==> src/rtl/wb_arbiter_intercon.sv <==
// Round-robin Wishbone arbiter + address-decoded interconnect; grant registered, data/ack paths combinational.
// Request seen in IDLE reaches the slave next cycle; bus held until ACK, ERR (timeout/unmapped) or abort.
module wb_arbiter_intercon #(
  parameter int N_MASTERS = 2,
  parameter int N_SLAVES  = 16,
  parameter int SEL_BITS  = 4,
  parameter int TIMEOUT   = 255
) (
  input  logic                   clk,
  input  logic                   rst,
  input  logic [N_MASTERS-1:0]   master_STB,
  input  logic [N_MASTERS-1:0]   master_WE,
  input  logic [N_MASTERS*32-1:0] master_ADDR,
  input  logic [N_MASTERS*32-1:0] master_DAT_I,
  output logic [N_MASTERS*32-1:0] master_DAT_O,
  output logic [N_MASTERS-1:0]   master_ACK,
  output logic [N_MASTERS-1:0]   master_ERR,
  output logic [N_SLAVES-1:0]    slave_STB,
  input  logic [N_SLAVES-1:0]    slave_ACK,
  output logic                   slave_WE,
  input  logic [N_SLAVES*32-1:0] slave_DAT_I,
  output logic [31:0]            slave_DAT_O,
  output logic [31:0]            slave_ADDR
);
  localparam int GW = (N_MASTERS > 1) ? $clog2(N_MASTERS) : 1;

  typedef enum logic {IDLE, BUSY} state_t;

  state_t        state_q, state_d;
  logic [GW-1:0] grant_q, grant_d;
  logic [GW-1:0] last_grant_q, last_grant_d;
  logic [15:0]   timer_q, timer_d;

  logic                busy, active, hit, mapped;
  logic                ack, tout_err, unmap_err, found;
  logic                g_stb, g_we, sel_ack;
  logic [31:0]         g_addr, g_dat, sel_dat;
  logic [SEL_BITS-1:0] sel;

  always_comb begin
    g_stb  = 1'b0;
    g_we   = 1'b0;
    g_addr = '0;
    g_dat  = '0;
    for (int i = 0; i < N_MASTERS; i++) begin
      if (int'(grant_q) == i) begin
        g_stb  = master_STB[i];
        g_we   = master_WE[i];
        g_addr = master_ADDR[32*i +: 32];
        g_dat  = master_DAT_I[32*i +: 32];
      end
    end
    sel     = g_addr[31 -: SEL_BITS];
    mapped  = int'(sel) < N_SLAVES;
    sel_ack = 1'b0;
    sel_dat = '0;
    for (int j = 0; j < N_SLAVES; j++) begin
      if (int'(sel) == j) begin
        sel_ack = slave_ACK[j];
        sel_dat = slave_DAT_I[32*j +: 32];
      end
    end
  end

  // Gating on rst makes a mid-transfer reset kill STB/ACK without waiting for the flops.
  assign busy      = (state_q == BUSY) && !rst;
  assign active    = busy && g_stb;
  assign hit       = active && mapped;
  assign ack       = hit && sel_ack;
  assign tout_err  = hit && !sel_ack && (timer_q == 16'(TIMEOUT - 1));
  assign unmap_err = active && !mapped;

  always_comb begin
    slave_ADDR   = '0;
    slave_DAT_O  = '0;
    slave_WE     = 1'b0;
    slave_STB    = '0;
    master_ACK   = '0;
    master_ERR   = '0;
    master_DAT_O = '0;
    if (busy) begin
      slave_ADDR  = g_addr;
      slave_DAT_O = g_dat;
      slave_WE    = g_we;
    end
    for (int j = 0; j < N_SLAVES; j++) begin
      slave_STB[j] = hit && (int'(sel) == j);
    end
    for (int i = 0; i < N_MASTERS; i++) begin
      if (int'(grant_q) == i) begin
        master_ACK[i] = ack;
        master_ERR[i] = tout_err || unmap_err;
        if (hit) master_DAT_O[32*i +: 32] = sel_dat;
      end
    end
  end

  always_comb begin
    state_d      = state_q;
    grant_d      = grant_q;
    last_grant_d = last_grant_q;
    timer_d      = timer_q;
    found        = 1'b0;
    case (state_q)
      IDLE: begin
        // Search starts one past the last winner so every requester gets its turn.
        for (int k = 1; k <= N_MASTERS; k++) begin
          for (int i = 0; i < N_MASTERS; i++) begin
            if (!found && i == (int'(last_grant_q) + k) % N_MASTERS && master_STB[i]) begin
              grant_d = GW'(i);
              found   = 1'b1;
            end
          end
        end
        if (found) begin
          state_d = BUSY;
          timer_d = '0;
        end
      end
      BUSY: begin
        if (!g_stb || ack || tout_err || unmap_err) begin
          state_d      = IDLE;
          last_grant_d = grant_q;
          timer_d      = '0;
        end else begin
          timer_d = timer_q + 16'd1;
        end
      end
      default: state_d = IDLE;
    endcase
  end

  always_ff @(posedge clk or posedge rst) begin
    if (rst) begin
      state_q      <= IDLE;
      grant_q      <= '0;
      last_grant_q <= GW'(N_MASTERS - 1);
      timer_q      <= '0;
    end else begin
      state_q      <= state_d;
      grant_q      <= grant_d;
      last_grant_q <= last_grant_d;
      timer_q      <= timer_d;
    end
  end
endmodule
==> config.mk <==
export PLATFORM = ihp-sg13g2
export DESIGN_NAME = wb_arbiter_intercon
export DESIGN_NICKNAME = d
export VERILOG_FILES = /design/src/rtl/wb_arbiter_intercon.sv
export SDC_FILE = /design/constraint.sdc
export NUM_CORES = 1
export LEC_CHECK = 0
export BUFFER_PORTS_ARGS = -buffer_cell sg13g2_buf_2
export CAP_MARGIN = 0
export CORE_AREA = 20 20 258 261
export DETAILED_ROUTE_END_ITERATION = 10
export DIE_AREA = 0 0 278 281
export PLACE_DENSITY = 0.62
export SYNTH_ARGS = -nofsm -noshare
export SYNTH_HDL_FRONTEND = slang
export SYNTH_SLANG_ARGS = --single-unit
==> constraint.sdc <==
create_clock -name clk -period 1.4 [get_ports clk]
set_input_delay 0 -clock clk [delete_from_list [all_inputs] [get_ports clk]]
set_output_delay 0 -clock clk [all_outputs]
set_load 0.01 [all_outputs]
==> ihp-sg13g2_excerpts/config.mk <==
# Some lines of ihp-sg13g2/config.mk
# A value set with ?= is a default, which the design's own settings replace.
export DONT_USE_CELLS += \
sg13g2_lgcp_1 \
sg13g2_sighold \
sg13g2_slgcp_1 \
sg13g2_dfrbp_2
export MIN_ROUTING_LAYER    ?= Metal2
export MAX_ROUTING_LAYER    ?= Metal5
==> ihp-sg13g2_excerpts/tech.lef <==
# Some lines of ihp-sg13g2/lef/sg13g2_tech.lef
LAYER Metal2
  TYPE ROUTING ;
  DIRECTION VERTICAL ;
  PITCH 0.48 ;
  WIDTH 0.20 ;
END Metal2
LAYER Metal3
  TYPE ROUTING ;
  DIRECTION HORIZONTAL ;
  PITCH 0.42 ;
  WIDTH 0.20 ;
END Metal3
LAYER Metal4
  TYPE ROUTING ;
  DIRECTION VERTICAL ;
  PITCH 0.48 ;
  WIDTH 0.20 ;
END Metal4
LAYER Metal5
  TYPE ROUTING ;
  DIRECTION HORIZONTAL ;
  PITCH 0.42 ;
  WIDTH 0.20 ;
END Metal5
# Some lines of ihp-sg13g2/lef/sg13g2_stdcell.lef
SITE CoreSite
  CLASS CORE ;
  SIZE 0.48 BY 3.78 ;
END CoreSite
==> ihp-sg13g2_excerpts/setRC.tcl <==
# Some lines of ihp-sg13g2/setRC.tcl
# Resistance in kohm and capacitance in pF, per um of wire. Final timing uses extracted values instead.
set_layer_rc -layer Metal2 -resistance 2.53519E-03 -capacitance 1.69121E-04
set_layer_rc -layer Metal3 -resistance 1.54329E-03 -capacitance 1.82832E-04
set_layer_rc -layer Metal4 -resistance 6.31424E-04 -capacitance 1.66454E-04
set_layer_rc -layer Metal5 -resistance 6.84051E-04 -capacitance 8.57431E-05
set_wire_rc -signal -resistance 2.07259E-03 -capacitance 1.73072E-04
set_wire_rc -clock -resistance 2.48603E-03 -capacitance 1.44812E-04
==> ihp-sg13g2_excerpts/cells.lib <==
/* An excerpt, not the whole library; the values are those that the flow read. Cells: for some kinds
   of gate, the type with the most instances after synthesis of the first run. Some cells of the
   worst setup path after layout of the first run are included. Some of that path's arcs have their
   delay table, with only the index points near the path's slews and loads. Of an arc's conditions,
   only those that set its delay on the path are kept. The other tables are samples, cut to their
   first index points. Other cells, attributes and tables are omitted. */
/* ihp-sg13g2/lib/sg13g2_stdcell_typ_1p20V_25C.lib */
library (sg13g2_stdcell_typ_1p20V_25C) {
  delay_model : table_lookup;
  capacitive_load_unit (1,pf);
  leakage_power_unit : "1pW";
  time_unit : "1ns";
  voltage_unit : "1V";
  input_threshold_pct_fall : 50;
  input_threshold_pct_rise : 50;
  nom_temperature : 25;
  nom_voltage : 1.2;
  output_threshold_pct_fall : 50;
  output_threshold_pct_rise : 50;
  slew_lower_threshold_pct_fall : 20;
  slew_lower_threshold_pct_rise : 20;
  slew_upper_threshold_pct_fall : 80;
  slew_upper_threshold_pct_rise : 80;
  operating_conditions (sg13g2_stdcell_typ_1p20V_25C) {
    process : 1;
    temperature : 25;
    voltage : 1.2;
  }
  power_lut_template (POWER_7x7ds1) {
    variable_1 : input_transition_time;
    variable_2 : total_output_net_capacitance;
  }
  lu_table_template (TIMING_DELAY_7x7ds1) {
    variable_1 : input_net_transition;
    variable_2 : total_output_net_capacitance;
  }
  cell (sg13g2_a21o_1) {
    area : 12.7008;
    pin (X) {
      direction : "output";
      function : "((A1*A2)+B1)";
      timing () {
        related_pin : "B1";
        timing_sense : positive_unate;
        timing_type : combinational;
        when : "(A1 * !A2)";
        cell_fall (TIMING_DELAY_7x7ds1) {
          index_1 ("0.0186, 0.0966");
          index_2 ("0.001, 0.0234");
          values ( \
            "0.0901402, 0.154753", \
            "0.12255, 0.187535" \
          );
        }
      }
    }
    pin (A1) {
      direction : "input";
      capacitance : 0.00271758;
    }
    pin (A2) {
      direction : "input";
      capacitance : 0.00280734;
    }
    pin (B1) {
      direction : "input";
      capacitance : 0.00263163;
    }
  }
  cell (sg13g2_a22oi_1) {
    area : 10.8486;
    cell_leakage_power : 138.865;
    pin (Y) {
      direction : "output";
      function : "!((A1*A2)+(B1*B2))";
      internal_power () {
        related_pin : "B2";
        rise_power (POWER_7x7ds1) {
          index_1 ("0.0186, 0.0966, 0.174");
          index_2 ("0.001, 0.0234");
          values ( \
            "0.00281697, 0.00308297", \
            "0.0025287, 0.00283682", \
            "0.00258575, 0.00281569" \
          );
        }
      }
    }
    pin (A1) {
      direction : "input";
      capacitance : 0.00310361;
    }
    pin (A2) {
      direction : "input";
      capacitance : 0.00309569;
    }
    pin (B1) {
      direction : "input";
      capacitance : 0.00303787;
    }
    pin (B2) {
      direction : "input";
      capacitance : 0.00301539;
    }
  }
  cell (sg13g2_buf_1) {
    area : 7.2576;
    cell_leakage_power : 110.317;
    pin (X) {
      direction : "output";
      function : "A";
    }
    pin (A) {
      direction : "input";
      capacitance : 0.00226339;
    }
  }
  cell (sg13g2_buf_8) {
    area : 23.5872;
    pin (X) {
      direction : "output";
      function : "A";
      timing () {
        related_pin : "A";
        timing_sense : positive_unate;
        timing_type : combinational;
        cell_fall (TIMING_DELAY_7x7ds1) {
          index_1 ("0.0186, 0.0966, 0.174");
          index_2 ("0.001, 0.1872, 0.312");
          values ( \
            "0.0630408, 0.128584, 0.164302", \
            "0.100198, 0.166951, 0.202729", \
            "0.124937, 0.193854, 0.229647" \
          );
        }
      }
    }
    pin (A) {
      direction : "input";
      capacitance : 0.00856578;
    }
  }
  cell (sg13g2_dfrbpq_2) {
    area : 50.8032;
    pin (Q) {
      direction : "output";
      function : "IQ";
      timing () {
        related_pin : "CLK";
        timing_sense : non_unate;
        timing_type : rising_edge;
        cell_rise (TIMING_DELAY_7x7ds1) {
          index_1 ("0.0186, 0.0966, 0.174");
          index_2 ("0.001, 0.0468, 0.078");
          values ( \
            "0.167479, 0.239245, 0.282804", \
            "0.205028, 0.276785, 0.320311", \
            "0.230715, 0.302456, 0.345941" \
          );
        }
      }
    }
    pin (CLK) {
      direction : "input";
      capacitance : 0.00277906;
    }
    pin (D) {
      direction : "input";
      capacitance : 0.00142328;
    }
    pin (RESET_B) {
      direction : "input";
      capacitance : 0.00513072;
    }
    ff (IQ,IQN) {
      clear : "RESET_B'";
      clocked_on : "CLK";
      next_state : "D";
    }
  }
  cell (sg13g2_nand2_1) {
    area : 7.2576;
    cell_leakage_power : 81.2456;
    pin (Y) {
      direction : "output";
      function : "!(A*B)";
    }
    pin (A) {
      direction : "input";
      capacitance : 0.00288593;
    }
    pin (B) {
      direction : "input";
      capacitance : 0.00297812;
    }
  }
  cell (sg13g2_nand4_1) {
    area : 10.8864;
    pin (Y) {
      direction : "output";
      function : "!(A*B*C*D)";
      timing () {
        related_pin : "C";
        timing_sense : negative_unate;
        timing_type : combinational;
        cell_fall (TIMING_DELAY_7x7ds1) {
          index_1 ("0.0186, 0.0966, 0.174");
          index_2 ("0.001, 0.0234");
          values ( \
            "0.0791897, 0.257114", \
            "0.10484, 0.287102", \
            "0.122763, 0.31317" \
          );
        }
      }
    }
    pin (A) {
      direction : "input";
      capacitance : 0.00287103;
    }
    pin (B) {
      direction : "input";
      capacitance : 0.00301034;
    }
    pin (C) {
      direction : "input";
      capacitance : 0.00302907;
    }
    pin (D) {
      direction : "input";
      capacitance : 0.00299934;
    }
  }
  cell (sg13g2_nor2_1) {
    area : 7.2576;
    cell_leakage_power : 82.9235;
    pin (Y) {
      direction : "output";
      function : "!(A+B)";
    }
    pin (A) {
      direction : "input";
      capacitance : 0.00304068;
    }
    pin (B) {
      direction : "input";
      capacitance : 0.00291906;
    }
  }
  cell (sg13g2_nor3_2) {
    area : 16.3296;
    pin (Y) {
      direction : "output";
      function : "!(A+B+C)";
      timing () {
        related_pin : "A";
        timing_sense : negative_unate;
        timing_type : combinational;
        cell_fall (TIMING_DELAY_7x7ds1) {
          index_1 ("0.0186, 0.0966, 0.174");
          index_2 ("0.001, 0.0468");
          values ( \
            "0.0262725, 0.0810748", \
            "0.0566135, 0.128272", \
            "0.0743555, 0.164919" \
          );
        }
      }
    }
    pin (A) {
      direction : "input";
      capacitance : 0.00575969;
    }
    pin (B) {
      direction : "input";
      capacitance : 0.0057518;
    }
    pin (C) {
      direction : "input";
      capacitance : 0.00557185;
    }
  }
}
# After elaboration in Yosys (flattened, before gate mapping)
# Cells that the tools add are included.
[totals]
register_bits = 19
input_bits = 662
out_inout_bits = 149
[classes]
addsub = 3
eq_ne = 19
mux = 64
bitwise = 3
n_reduce_logical = 42
[ops]
columns = ["operator", "n"]
rows = [
  ["two-way mux 32 bit", 23],
  ["zero test 32 bit", 2],
  ["two-way mux 1 bit", 37],
  ["== test 4 bit, second input constant", 8],
  ["two-way mux 16 bit", 2],
  ["one-hot mux 16 bit (2 select lines)", 1],
  ["logical AND 1 bit", 28],
  ["adder 16 x 1 -> 16 bit, second input constant", 1],
  ["== test 16 x 8 -> 1 bit, second input constant", 1],
  ["== test 4 x 3 -> 1 bit, second input constant", 4],
  ["== test 4 x 2 -> 1 bit, second input constant", 2],
  ["zero test 1 bit", 6],
  ["== test 2 bit, first input constant", 2],
  ["== test 4 x 1 -> 1 bit, second input constant", 1],
  ["zero test 4 bit", 1],
  ["AND reduction 2 bit", 2],
  ["nonzero test 4 bit", 1],
  ["adder 1 bit, second input constant", 2],
  ["bitwise AND 1 bit, first input constant", 2],
  ["logical OR 1 bit", 2],
  ["inequality test 2 bit, second input constant", 1],
  ["one-hot mux 1 bit (2 select lines)", 1],
  ["inverter 1 bit", 1],
]

# Depth between registers and ports, before layout
# Gate-level depths: netlist of the first run.
[depth]
word_depth = 24
ltp_mapped = 12
depth_no_buf = 7

# Worst setup path after synthesis of the first run
# OpenSTA, ideal clock, no wires.
[synth_timing]
kind = "flip-flop to flip-flop"
start = "register grant_q"
end = "register timer_q[10]"
setup_time_ns = 0.117
arrival_ns = 1.373
t_required_ns = 1.283
path_slack_ns = -0.090
stages_incl_launch_ff = 12
period_less_slack_ns = 1.490
cell_sequence = "dfrbpq_1 -> buf_8 -> mux2_2 -> nor2b_1 -> buf_4 -> and3_1 -> a221oi_1 -> nand4_1 -> buf_4 -> buf_8 -> a221oi_1 -> a21o_1"
[synth_between]
elab_chain_len = 24
word_cells_on_any_way = 44
[synth_rtl]
columns = ["item", "line_no", "source"]
rows = [
  ["start: declaration", "30", "logic [GW-1:0] grant_q, grant_d;"],
  ["start signal: assignment", "141", "grant_q <= grant_d;"],
  ["two-way mux 32 bit", "46", "if (int'(grant_q) == i) begin"],
  ["zero test 4 bit", "58", "if (int'(sel) == j) begin"],
  ["two-way mux 1 bit (16 in series)", "58", ""],
  ["zero test 1 bit", "70", "assign tout_err = hit && !sel_ack && (timer_q == 16'(TIMEOUT - 1));"],
  ["logical AND 1 bit (2 in series)", "70", ""],
  ["logical OR 1 bit (*)", "121", "if (!g_stb || ack || tout_err || unmap_err) begin"],
  ["two-way mux 16 bit (*)", "121", ""],
  ["one-hot mux 16 bit (2 select lines) (*)", "104", "case (state_q)"],
  ["end signal: assignment", "143", "timer_q <= timer_d;"],
  ["end: declaration", "32", "logic [15:0] timer_q, timer_d;"],
]
# Every way passes the cells marked *; elsewhere a longest branch is shown, timed or not.
# A chain may end at the register's enable or synchronous reset.

# Worst setup path in the final report of the first run
[layout_timing]
start = "register grant_q"
end = "register timer_q[5]"
# Same word-level chain as after synthesis.

# Cells and area after synthesis of the first run, for the excerpt's cell types
[synth_cells_by_type]
columns = ["lib_cell", "n", "total_area_um2"]
rows = [
  ["a22oi_1", 228, 2473.5],
  ["nand2_1", 206, 1495.1],
  ["buf_1", 64, 464.5],
  ["nor2_1", 62, 450.0],
  ["nand4_1", 35, 381.0],
  ["a21o_1", 23, 292.1],
  ["buf_8", 5, 117.9],
  ["other types (27)", 493, 5793.4],
  ["all cells", 1116, 11467.5],
]

# Slew, load and delay along the final worst setup path of the first run
# Loads are pin plus wire capacitance. Wire resistance can move a delay away from a plain table lookup.
[layout_path_start]
kind = "flip-flop to flip-flop"
launch_clk_at_ns = 0.1436
[layout_arcs]
columns = ["lib_cell", "pins", "edge_in_out", "input_wire_delay_ns", "input_transition_ns", "load_pF", "cell_delay_ns"]
rows = [
  ["dfrbpq_2", "CLK->Q", "rise->rise", 0.0000, 0.0265, 0.0230, 0.2055],
  ["buf_2", "A->X", "rise->rise", 0.0002, 0.0584, 0.0140, 0.0951],
  ["buf_1", "A->X", "rise->rise", 0.0003, 0.0402, 0.0073, 0.0774],
  ["nor3_2", "A->Y", "rise->fall", 0.0001, 0.0391, 0.0125, 0.0491],
  ["buf_1", "A->X", "fall->fall", 0.0000, 0.0420, 0.0034, 0.0686],
  ["a21o_1", "B1->X", "fall->fall", 0.0000, 0.0217, 0.0144, 0.1298],
  ["buf_1", "A->X", "fall->fall", 0.0001, 0.0601, 0.0108, 0.0946],
  ["a221oi_1", "B1->Y", "fall->rise", 0.0002, 0.0429, 0.0039, 0.1299],
  ["a21o_1", "B1->X", "rise->rise", 0.0000, 0.1170, 0.0131, 0.1295],
  ["nand4_1", "C->Y", "rise->fall", 0.0003, 0.0660, 0.0128, 0.1902],
  ["buf_2", "A->X", "fall->fall", 0.0000, 0.1873, 0.0174, 0.1472],
  ["buf_4", "A->X", "fall->fall", 0.0003, 0.0436, 0.0128, 0.0826],
  ["buf_8", "A->X", "fall->fall", 0.0002, 0.0253, 0.0362, 0.0785],
  ["a221oi_1", "A1->Y", "fall->rise", 0.0004, 0.0283, 0.0053, 0.1491],
  ["a21o_1", "B1->X", "rise->rise", 0.0000, 0.1340, 0.0033, 0.1043],
]
[layout_path_end]
arrival_ns = 1.8771
t_required_ns = 1.4307
path_slack_ns = -0.4463

==> results of run 1 <==
==> through the flow <==
| stage | power [uW] | utilization, % | cell area (sq um) | setup TNS (ns) |
|---|---|---|---|---|
| finish | 10600 | 42.0 | 23700 | -30.71 |
| global route | 11200 | 42.0 | 23700 | -39.02 |
| CTS | 9860 | 40.2 | 22800 | -27.52 |
| detailed placement | 8430 | 37.4 | 21100 | -26.52 |
| global placement | 8330 | 37.4 | 21100 | -21.07 |
| floorplan | 4510 | - | 11500 | -0.610 |
==> worst paths after layout <==
kind / cells past startpoint / end / from / slack (ns)
max in group asynchronous: 5 / timer_q[13]$_DFFE_PP0P_ / rst / 0.56
worst min-delay path: 3 / grant_q$_DFFE_PP0P_ / master_STB[1] / 0.10
worst max-delay path: 14 / timer_q[5]$_DFFE_PP0P_ / grant_q$_DFFE_PP0P_ / -0.45
min in group asynchronous: 2 / last_grant_q$_DFFE_PP1P_ / rst / 0.14
worst min register to register: 2 / grant_q$_DFFE_PP0P_ / last_grant_q$_DFFE_PP1P_ / 0.33
worst max register to register: 14 / timer_q[5]$_DFFE_PP0P_ / grant_q$_DFFE_PP0P_ / -0.45
==> timing repair <==
| action | 4_1_cts | 5_1_grt |
|---|---|---|
| setup buffers | 55 | 33 |
| setup endpoints to repair | 141 | 119 |
| gates resized for setup | 163 | 111 |
| pin swaps | 117 | 138 |
==> tightest hold or removal path, stage by stage <==
cell and delay [ns]:
buf_2 0.09, a21oi_1 0.08, nor2_1 0.04
==> registers in the layout (all words and copies together) (netlist names) <==
name          cells
timer_q          16
grant_q           1
last_grant_q      1
state_q           1
==> routing by layer <==
layer	track usage [%]	share of wire, %	vias up
Metal5	0.181	0.58	-
Metal4	2.44	9.7	47
Metal3	23.6	44	949
Metal2	35.1	46	6661
Metal1	-	-	6339
==> cell type report <==
type	instances	share of cell area [%]
flip-flops and latches	19	3.93
clock buffers	7	0.558
inverters	11	0.260
clock inverters	1	0.0229
repair buffers	1220	54.6
multi-input cells	956	40.7
==> kinds of logic (layout without fill, tap and decap cells) <==
family	Yosys count	after routing	share of synthesized area, %
flip-flops	19	19	8.12
AO/OA/AOI/OAI	410	410	37.6
XOR/XNOR	2	2	0.253
buffers and inverters	141	1239	11.5
AND/OR/NAND/NOR	532	532	40.6
multiplexers	12	12	1.91
==> layout by cell type (no fill, tap or decap), types with 35 or more instances in the layout <==
cell type	count
buf_8	116
buf_1	186
buf_2	881
and2_1	46
nand2_1	198
nand4_1	35
a21oi_1	96
a22oi_1	228
nor2_1	46
==> power breakdown <==
part | total [uW] | internal [uW] | switching [uW]
clock network | 439 | 281 | 156
registers | 868 | 826 | 41.7
logic | 9330 | 4710 | 4610
==> results.sh, run 1 <==
export IMPL_status="finished with violations"
export IMPL_violations="setup timing"
export IMPL_first_pass_iters=5
export IMPL_hold_slack_ns=0.101
export IMPL_synth_most_common_cell="a22oi_1"
export IMPL_ys_seq_elements=19
export IMPL_ys_top_cells_by_count="a22oi_1, nand2_1, a21oi_1"
export IMPL_die_h_microns=281
export IMPL_tapCellCount=0
export IMPL_synth_top_cell_area_share_pct=21.6
export IMPL_regArea_sq_um=933
export IMPL_place_gp_congestion=0.682
export IMPL_place_ws_ns=-0.378
export IMPL_max_freq_ghz=0.542
export IMPL_yosys_warnings=1
export IMPL_fill_cells=3728
export IMPL_wl_microns=95600
export IMPL_cp_max_fo=8
export IMPL_cts_buffer_depth=2
export IMPL_grt_pass1_wl_microns=125000
export IMPL_antenna_found_initial=1
export IMPL_dp_hpwl_microns=85000
export IMPL_die_x_microns=278
export IMPL_synthTopCellsByArea="a22oi_1, nand2_1, a21oi_1, dfrbpq_1, buf_1"
export IMPL_drv_slew=0
export IMPL_seq_area_frac_synth_pct=8.12
export IMPL_critPathCaptureType="flop"
export IMPL_cp_arrival_ns=1.88
export IMPL_syn_nets=1778
export IMPL_path_buf_inv=7
export IMPL_start_util_pct=20.3
export IMPL_fin_crit_sh_pct=132
export IMPL_tightest_slew_ns=0.282
export IMPL_multiInputGateArea_sq_um=9650
export IMPL_avgSynthCellArea_sq_um=10.3
export IMPL_wl_per_cell_microns=43.2
export IMPL_leakagePower_uw=2.25
export IMPL_ios=811
export IMPL_crit_family="buffers and inverters"
export IMPL_path_clk_slew_ns=0.03
export IMPL_cap_viol_max_count=0
export IMPL_clk_latency_ns=0.15
export IMPL_metal4_length_microns=9310
export IMPL_hp_class="in2reg"
export IMPL_ys_types=34
export IMPL_die_area_sq_um=78100
export IMPL_row_count=63
export IMPL_wl_metal3_microns=42100
export IMPL_grt_pass1_vias=13400
export IMPL_grtUsageTotal_pct=15.0
export IMPL_setup_viol=97
export IMPL_cts_hold_buffers=0
export IMPL_cp_cell_sequence="buf_2 > buf_1 > nor3_2 > buf_1 > a21o_1 > buf_1 > a221oi_1 > a21o_1 > nand4_1 > buf_2 > buf_4 > buf_8 > a221oi_1 > a21o_1"
export IMPL_viasPerCell=6.32
export IMPL_peakVddDrop_v=0.0103
export IMPL_dp_cells=2137
export IMPL_cts_buffers=5
export IMPL_syn_area_sq_um=11500
export IMPL_max_stage_delay_ns=0.21
export IMPL_core_area_sq_um=56600
export IMPL_slew_limit_headroom_pct=88.7
export IMPL_clkSinkCount=19
export IMPL_grt_overflow_total=0
export IMPL_skew_ns=0.00442
export IMPL_grt_start_max_net_pins=9
export IMPL_cts_tree="done"
export IMPL_remaining_drc_errors=0
export IMPL_num_antenna_cells=0
export IMPL_post_route_cells_drive_above_1_share_pct=51.4
export IMPL_rsz0062_at_grt="yes"
export IMPL_netlist_instances=1116
export IMPL_ant_nets=0
export IMPL_root_buffer="buf_8"
export IMPL_crit_required_ns=1.43
export IMPL_hold_viol=0
export IMPL_instances_no_fill=2214
export IMPL_drtIter0Drc=1424
export IMPL_drv_fanout=0
export IMPL_period_needed_ns=1.85
export IMPL_fin_ws_ns=-0.446
export IMPL_start_kind="flop"
export IMPL_wl_metal2_microns=43600
export IMPL_num_vias=14000
export IMPL_p_per_area_nw_per_um2=448
export IMPL_yosysTopAreaCell="a22oi_1"
export IMPL_yosys_most_used_dff="dfrbpq_1"
export IMPL_area_delta_synth_final_pct=107
export IMPL_io_buffer_count=810
export IMPL_cts_htree_levels=2
export IMPL_cpMaxStageDelayCell="dfrbpq_2"
export IMPL_path_class="reg2reg"
export IMPL_fin_nets=2875
(Power assumes the default switching activity.)
==> inputs of run 2 (changes only) <==
--- a/config.mk
+++ b/config.mk
@@ -10,6 +10,8 @@
 export CORE_AREA = 20 20 258 261
 export DETAILED_ROUTE_END_ITERATION = 10
 export DIE_AREA = 0 0 278 281
+export GPL_ROUTABILITY_DRIVEN = 0
+export MAX_ROUTING_LAYER = Metal4
 export PLACE_DENSITY = 0.62
 export SYNTH_ARGS = -nofsm -noshare
 export SYNTH_HDL_FRONTEND = slang
==> run 2 against run 1 <==
  * Design area fell by 0.79%
  * Maximum frequency shrank 0.13%
  * The run still ends with setup timing unresolved
  * Critical path depth fell by 2
  * Hold slack better by 0.00093 ns
  * Highest routed layer is now Metal4
  * Total power decreased by 0.69%
  * Largest cell class unchanged
==> results.sh, run 2 (same netlist as run 1, synthesis figures left out) <==
export IMPL_status="finished with violations"
export IMPL_violations="setup timing"
export IMPL_tightest_slew_ns=0.276
export IMPL_path_buf_inv=5
export IMPL_grt_start_max_net_pins=9
export IMPL_grt_pass1_vias=13500
export IMPL_metal4_length_microns=8060
export IMPL_crit_required_ns=1.40
export IMPL_root_buffer="buf_8"
export IMPL_cp_common_cell="buf_2"
export IMPL_cap_viol_max_count=0
export IMPL_leakagePower_uw=2.25
export IMPL_rsz0062_at_grt="yes"
export IMPL_fin_ws_ns=-0.449
export IMPL_cts_tree="done"
export IMPL_wl_metal2_microns=44700
export IMPL_final_common_cell="buf_2"
export IMPL_die_area_sq_um=78100
export IMPL_die_x_microns=278
export IMPL_drtIter0Drc=1470
export IMPL_grtUsageTotal_pct=20.7
export IMPL_mostFrequentLayoutCells="buf_2, a22oi_1, nand2_1, buf_1, buf_8"
export IMPL_p_per_area_nw_per_um2=448
export IMPL_dp_hpwl_microns=85000
export IMPL_area_delta_synth_final_pct=105
export IMPL_start_kind="flop"
export IMPL_viasPerCell=6.32
export IMPL_crit_family="simple AND/OR/NAND/NOR gates"
export IMPL_period_needed_ns=1.85
export IMPL_path_class="reg2out"
export IMPL_cpMaxStageDelayCell="dfrbpq_2"
export IMPL_hold_viol=0
export IMPL_cts_buffers=5
export IMPL_core_area_sq_um=56600
export IMPL_critPathCaptureType="output port"
export IMPL_remaining_drc_errors=0
export IMPL_hold_slack_ns=0.102
export IMPL_slew_limit_headroom_pct=89.0
export IMPL_wl_microns=95600
export IMPL_largest_reg_flops=16
export IMPL_clkSinkCount=19
export IMPL_setup_viol=96
export IMPL_drv_fanout=0
export IMPL_tapCellCount=0
export IMPL_post_route_cells_drive_above_1_share_pct=51.3
export IMPL_row_count=63
export IMPL_timing_reg2reg_setup_slack_ns=-0.39
export IMPL_skew_ns=0.00402
export IMPL_die_h_microns=281
export IMPL_largest_register="timer_q"
export IMPL_max_stage_delay_ns=0.21
export IMPL_cp_cell_sequence="buf_2 > mux2_2 > buf_2 > nor2b_2 > buf_1 > and3_1 > a221oi_1 > buf_1 > and4_1 > nand3b_1 > nor2_1 > buf_2"
export IMPL_grt_pass1_wl_microns=126000
export IMPL_antenna_found_initial=1
export IMPL_cts_htree_levels=2
export IMPL_io_buffer_count=810
export IMPL_ios=811
export IMPL_cp_arrival_ns=1.85
export IMPL_clk_latency_ns=0.15
export IMPL_cts_buffer_depth=2
export IMPL_grt_overflow_total=0
export IMPL_fin_crit_sh_pct=132
export IMPL_hp_class="in2reg"
export IMPL_start_util_pct=20.3
export IMPL_first_pass_iters=5
export IMPL_drv_slew=0
export IMPL_post_route_util_pct=41.6
export IMPL_peakVddDrop_v=0.0111
export IMPL_path_clk_slew_ns=0.03
export IMPL_ant_nets=0
export IMPL_setup_tns_ns=-31.06
export IMPL_max_freq_ghz=0.541
export IMPL_wl_metal3_microns=42800
export IMPL_fin_nets=2875
export IMPL_wl_per_cell_microns=43.2
export IMPL_num_vias=14000
export IMPL_cp_max_fo=4
==> run 2: metal layers <==
metal | vias up | global-route usage, % | share of wire (%)
Metal5 | - | - | 0
Metal1 | 6338 | - | -
Metal2 | 6755 | 35.8 | 47
Metal4 | 0 | 1.70 | 8.4
Metal3 | 897 | 23.8 | 45
==> run 2: worst paths after layout <==
path | start | endpoint | depth (start not counted)
min in group asynchronous | rst | last_grant_q$_DFFE_PP1P_ | 2
max in group asynchronous | rst | timer_q[13]$_DFFE_PP0P_ | 5
setup / recovery | grant_q$_DFFE_PP0P_ | master_ERR[1] | 12
hold reg to reg | last_grant_q$_DFFE_PP1P_ | grant_q$_DFFE_PP0P_ | 2
setup reg to reg | grant_q$_DFFE_PP0P_ | timer_q[0]$_DFFE_PP0P_ | 14
hold / removal | master_STB[1] | grant_q$_DFFE_PP0P_ | 3
==> run 2: stage by stage <==
stage	total power (uW)	cells	instance area (sq um)	worst slack, ns
3_5_place_dp	8430	2137	21100	-0.378
3_3_place_gp	8330	2137	21100	-0.366
5_1_grt	11100	2215	23600	-0.523
6_report	10600	2215	23600	-0.449
4_1_cts	9860	2191	22800	-0.425
2_1_floorplan	4510	1116	11500	-0.0797
==> run 2: power breakdown <==
part | total [uW] | switching (uW) | internal (uW)
Clock | 434 | 152 | 281
Combinational | 9260 | 4630 | 4630
Sequential | 870 | 43.4 | 827
==> run 2: final cells by class <==
cell class	count	area, sq um
fillers	3747	33000
repair buffers	1220	12800
multi-input cells	956	9650
flip-flops and latches	19	933
clock buffers	7	132
inverters	11	61.7
clock inverters	1	5.44
diodes	1	5.44
==> run 2: worst register-to-register path: cells and delay by family (launching register included) <==
kind / cells / stage delay, ns
compound gates: 5 / 0.63
buf+inv: 7 / 0.65
simple gates: 2 / 0.17
flops: 1 / 0.21
==> run 2: timing repair <==
action	CTS	global route
gates cloned	0	0
pin swaps	117	123
setup endpoints to repair	141	119
resized for setup	163	100
endpoints found under the hold margin	0	0
hold buffers	0	0
setup buffers	55	32
==> inputs of run 3 (changes only) <==
==> config.mk (replaced) <==
export PLATFORM = ihp-sg13g2
export DESIGN_NAME = wb_arbiter_intercon
export DESIGN_NICKNAME = d
export VERILOG_FILES = /design/src/rtl/wb_arbiter_intercon.sv
export SDC_FILE = /design/constraint.sdc
export NUM_CORES = 1
export LEC_CHECK = 0
export ABC_AREA = 1
export BUFFER_PORTS_ARGS = -buffer_cell sg13g2_buf_2
export CAP_MARGIN = 0
export CORE_AREA = 20 20 254 257
export DETAILED_ROUTE_END_ITERATION = 10
export DIE_AREA = 0 0 274 277
export GPL_ROUTABILITY_DRIVEN = 0
export MAX_ROUTING_LAYER = Metal4
export PLACE_DENSITY = 0.58
export SYNTH_ARGS = -nofsm -noshare
export SYNTH_HDL_FRONTEND = slang
export SYNTH_SLANG_ARGS = --single-unit
==> constraint.sdc (replaced) <==
create_clock -name clk -period 2.2 [get_ports clk]
set_input_delay 0 -clock clk [delete_from_list [all_inputs] [get_ports clk]]
set_output_delay 0 -clock clk [all_outputs]
set_load 0.01 [all_outputs]
==> run 3 against run 2 <==
  * The run now ends clean
  * Critical path depth up 2
  * Sequential share of layout area is 1.2 points higher
  * Combinational power is 52% lower
  * Routed wire length is 6.9% lower
  * Non-clock buffer count down 246
  * Utilization down 8.5 points
  * Critical endpoint is now master_DAT_O[20]
  * Register-to-register slack gained 0.60 ns
  * Worst setup slack better by 0.58 ns
  * Total power decreased by 49%
  * Count of clock-buffer cells in the layout decreased by 2
  * Global-route usage shrank 0.60 points
==> results.sh, run 3 <==
export IMPL_syn_area_sq_um=9790
export IMPL_crit_family="buffers and inverters"
export IMPL_metal4_length_microns=5890
export IMPL_cpMaxStageDelayCell="dfrbpq_1"
export IMPL_drv_fanout=0
export IMPL_remaining_drc_errors=0
export IMPL_critPathCaptureType="output port"
export IMPL_p_total_uw=5330
export IMPL_cts_hold_buffers=0
export IMPL_post_route_cells_drive_above_1_share_pct=50.0
export IMPL_io_buffer_count=810
export IMPL_ys_types=29
export IMPL_grt_start_max_net_pins=9
export IMPL_worst_path_stages=14
export IMPL_hp_class="in2reg"
export IMPL_peakVddDrop_v=0.00384
export IMPL_setup_viol=0
export IMPL_die_x_microns=274
export IMPL_first_pass_iters=5
export IMPL_root_buffer="buf_8"
export IMPL_tightest_slew_ns=0.463
export IMPL_period_needed_ns=2.06
export IMPL_max_freq_ghz=0.484
export IMPL_multiInputGateArea_sq_um=7400
export IMPL_path_class="reg2out"
export IMPL_cap_viol_max_count=0
export IMPL_synthXorXnorAreaFrac_pct=1.78
export IMPL_rsz0062_at_grt="no"
export IMPL_antenna_found_initial=2
export IMPL_num_vias=12000
export IMPL_clkSinkCount=19
export IMPL_cp_arrival_ns=2.06
export IMPL_synth_top_cell_area_share_pct=26.5
export IMPL_drtIter0Drc=1373
export IMPL_avgSynthCellArea_sq_um=10.2
export IMPL_ant_nets=0
export IMPL_p_per_area_nw_per_um2=299
export IMPL_yosys_warnings=1
export IMPL_cp_max_fo=7
export IMPL_area_delta_synth_final_pct=82.5
export IMPL_cp_cell_sequence="inv_8 > buf_1 > nand2_1 > nand2_2 > nor2_2 > nand2_2 > inv_2 > buf_2 > buf_1 > a22oi_1 > nand4_1 > nor2_1 > nor3_1 > buf_2"
export IMPL_regArea_sq_um=931
export IMPL_hold_viol=0
export IMPL_core_area_sq_um=53900
export IMPL_largest_reg_flops=16
export IMPL_ys_seq_elements=19
export IMPL_clk_latency_ns=0.14
export IMPL_grt_pass1_wl_microns=115000
export IMPL_dp_hpwl_microns=80900
export IMPL_synthSimpleGateAreaFrac_pct=33.3
export IMPL_start_kind="flop"
export IMPL_synthTopCellsByArea="a22oi_1, dfrbpq_1, nand4_1, a21oi_1, nor3_1"
export IMPL_viasPerCell=6.48
export IMPL_fin_nets=2516
export IMPL_cts_buffers=5
export IMPL_rr_worst_depth=15
export IMPL_syn_nets=1626
export IMPL_mostFrequentLayoutCells="buf_2, a22oi_1, buf_1, inv_1, a21oi_1"
export IMPL_synth_most_common_cell="a22oi_1"
export IMPL_wl_metal2_microns=42600
export IMPL_status="finished, final reports clean"
export IMPL_setup_tns_ns=0
export IMPL_wl_per_cell_microns=48.0
export IMPL_grtUsageTotal_pct=20.1
export IMPL_synth_compound_area_share_pct=40.4
export IMPL_cts_buffer_depth=2
export IMPL_cts_htree_levels=2
export IMPL_synth_comb_area_leader="compound AO/OA/AOI/OAI gates"
export IMPL_placed_area_sq_um=17700
export IMPL_drv_slew=0
export IMPL_path_clk_slew_ns=0.03
export IMPL_wl_microns=89100
export IMPL_largest_register="timer_q"
export IMPL_fill_cells=3866
export IMPL_path_buf_inv=6
export IMPL_die_h_microns=277
export IMPL_cts_tree="done"
export IMPL_crit_required_ns=2.20
export IMPL_grt_pass1_vias=11600
export IMPL_ys_top_cells_by_count="a22oi_1, inv_1, a21oi_1"
export IMPL_max_stage_delay_ns=0.25
export IMPL_yosysTopAreaCell="a22oi_1"
export IMPL_worstHoldPathCells=3
export IMPL_ios=811
export IMPL_grt_overflow_total=0
export IMPL_tapCellCount=0
export IMPL_row_count=61
export IMPL_yosys_most_used_dff="dfrbpq_1"
export IMPL_die_area_sq_um=75900
export IMPL_fin_area_sq_um=17900
export IMPL_fin_crit_sh_pct=93.8
export IMPL_synthMuxAreaShare_pct=0
export IMPL_leakagePower_uw=2.33
export IMPL_seq_area_frac_synth_pct=9.52
export IMPL_skew_ns=0.00128
export IMPL_final_common_cell="buf_2"
export IMPL_start_util_pct=18.2
export IMPL_slew_limit_headroom_pct=81.5
export IMPL_wl_metal3_microns=40600
export IMPL_netlist_instances=964
run 3: cell types whose count changed after synthesis, moves of 17 or more:
cell / delta
a21o_1: -23
a21oi_1: -52
a221oi_1: -17
and2_1: -46
buf_4: -21
inv_1: +88
nand2_1: -150
nand2_2: +27
nand3_1: -17
nand4_1: +27
nor3_1: +56
o21ai_1: +47
or2_1: -25
or4_1: -18
run 3: final timing paths:
| path | start | to | slack [ns] |
|---|---|---|---|
| max | grant_q$_DFFE_PP0P_ | master_DAT_O[20] | 0.14 |
| min | master_STB[1] | grant_q$_DFFE_PP0P_ | 0.09 |
| max reg2reg | grant_q$_DFFE_PP0P_ | timer_q[12]$_DFFE_PP0P_ | 0.21 |
| min reg2reg | last_grant_q$_DFFE_PP1P_ | last_grant_q$_DFFE_PP1P_ | 0.30 |
| max in group asynchronous | rst | last_grant_q$_DFFE_PP1P_ | 1.67 |
| min in group asynchronous | rst | timer_q[15]$_DFFE_PP0P_ | 0.25 |
run 3: worst reg2reg max path, stage delays in order, from the launching register on:
cell and delay, ns:
dfrbpq_1 0.25, buf_2 0.16, buf_1 0.10, nand2_1 0.06
nand2_2 0.07, nor2_2 0.06, nand2_1 0.12, nor2b_1 0.06
nor2_1 0.07, nand2_1 0.11, nor2_2 0.13, nand2_2 0.07
nand2_2 0.07, nand3_1 0.19, buf_1 0.24, a21oi_2 0.10
run 3: logic make-up (layout without fill, tap and decap cells):
group / count (synthesis) / in the layout
other cells: 0 / 2
compound gates: 383 / 383
flops: 19 / 19
buf+inv: 192 / 1081
xor+xnor: 12 / 12
simple gates: 358 / 358
run 3: power by group:
| group | internal (uW) | switching, uW |
|---|---|---|
| clock | 169 | 98.1 |
| combinational | 1610 | 2880 |
| sequential | 533 | 37.6 |
run 3: layout make-up:
type	count	share of cell area [%]
Antenna cell	2	0.0609
Sequential cell	19	5.21
Inverter	101	3.29
Multi-Input combinational cell	753	41.4
Timing Repair Buffer	974	49.3
Clock inverter	1	0.0305
Clock buffer	5	0.660
run 3: metal layers:
| metal | vias to the layer above | GRT usage [%] | part of all wire [%] |
|---|---|---|---|
| Metal5 | - | - | 0 |
| Metal4 | 0 | 0.893 | 6.6 |
| Metal3 | 747 | 23.8 | 46 |
| Metal2 | 5922 | 34.6 | 48 |
| Metal1 | 5360 | - | - |
run 3: through the flow:
stage / util (%) / worst slack (ns) / hold WS (ns) / std cells
finish: 33.1 / 0.135 / 0.0875 / 1855
global route: 33.1 / 0.00216 / 0.0989 / 1855
CTS: 33.0 / 0.0293 / 0.0800 / 1851
detailed placement: 32.7 / 0.124 / 0.218 / 1845
global placement: 32.7 / 0.0970 / 0.215 / 1845
floorplan: - / 0.841 / 0.103 / 964
run 3: repair_timing:
action | in CTS | in global routing
gates resized for setup | 3 | 14
endpoints found under the setup margin | 4 | 66
setup buffers | 0 | 2
pin swaps | 0 | 1
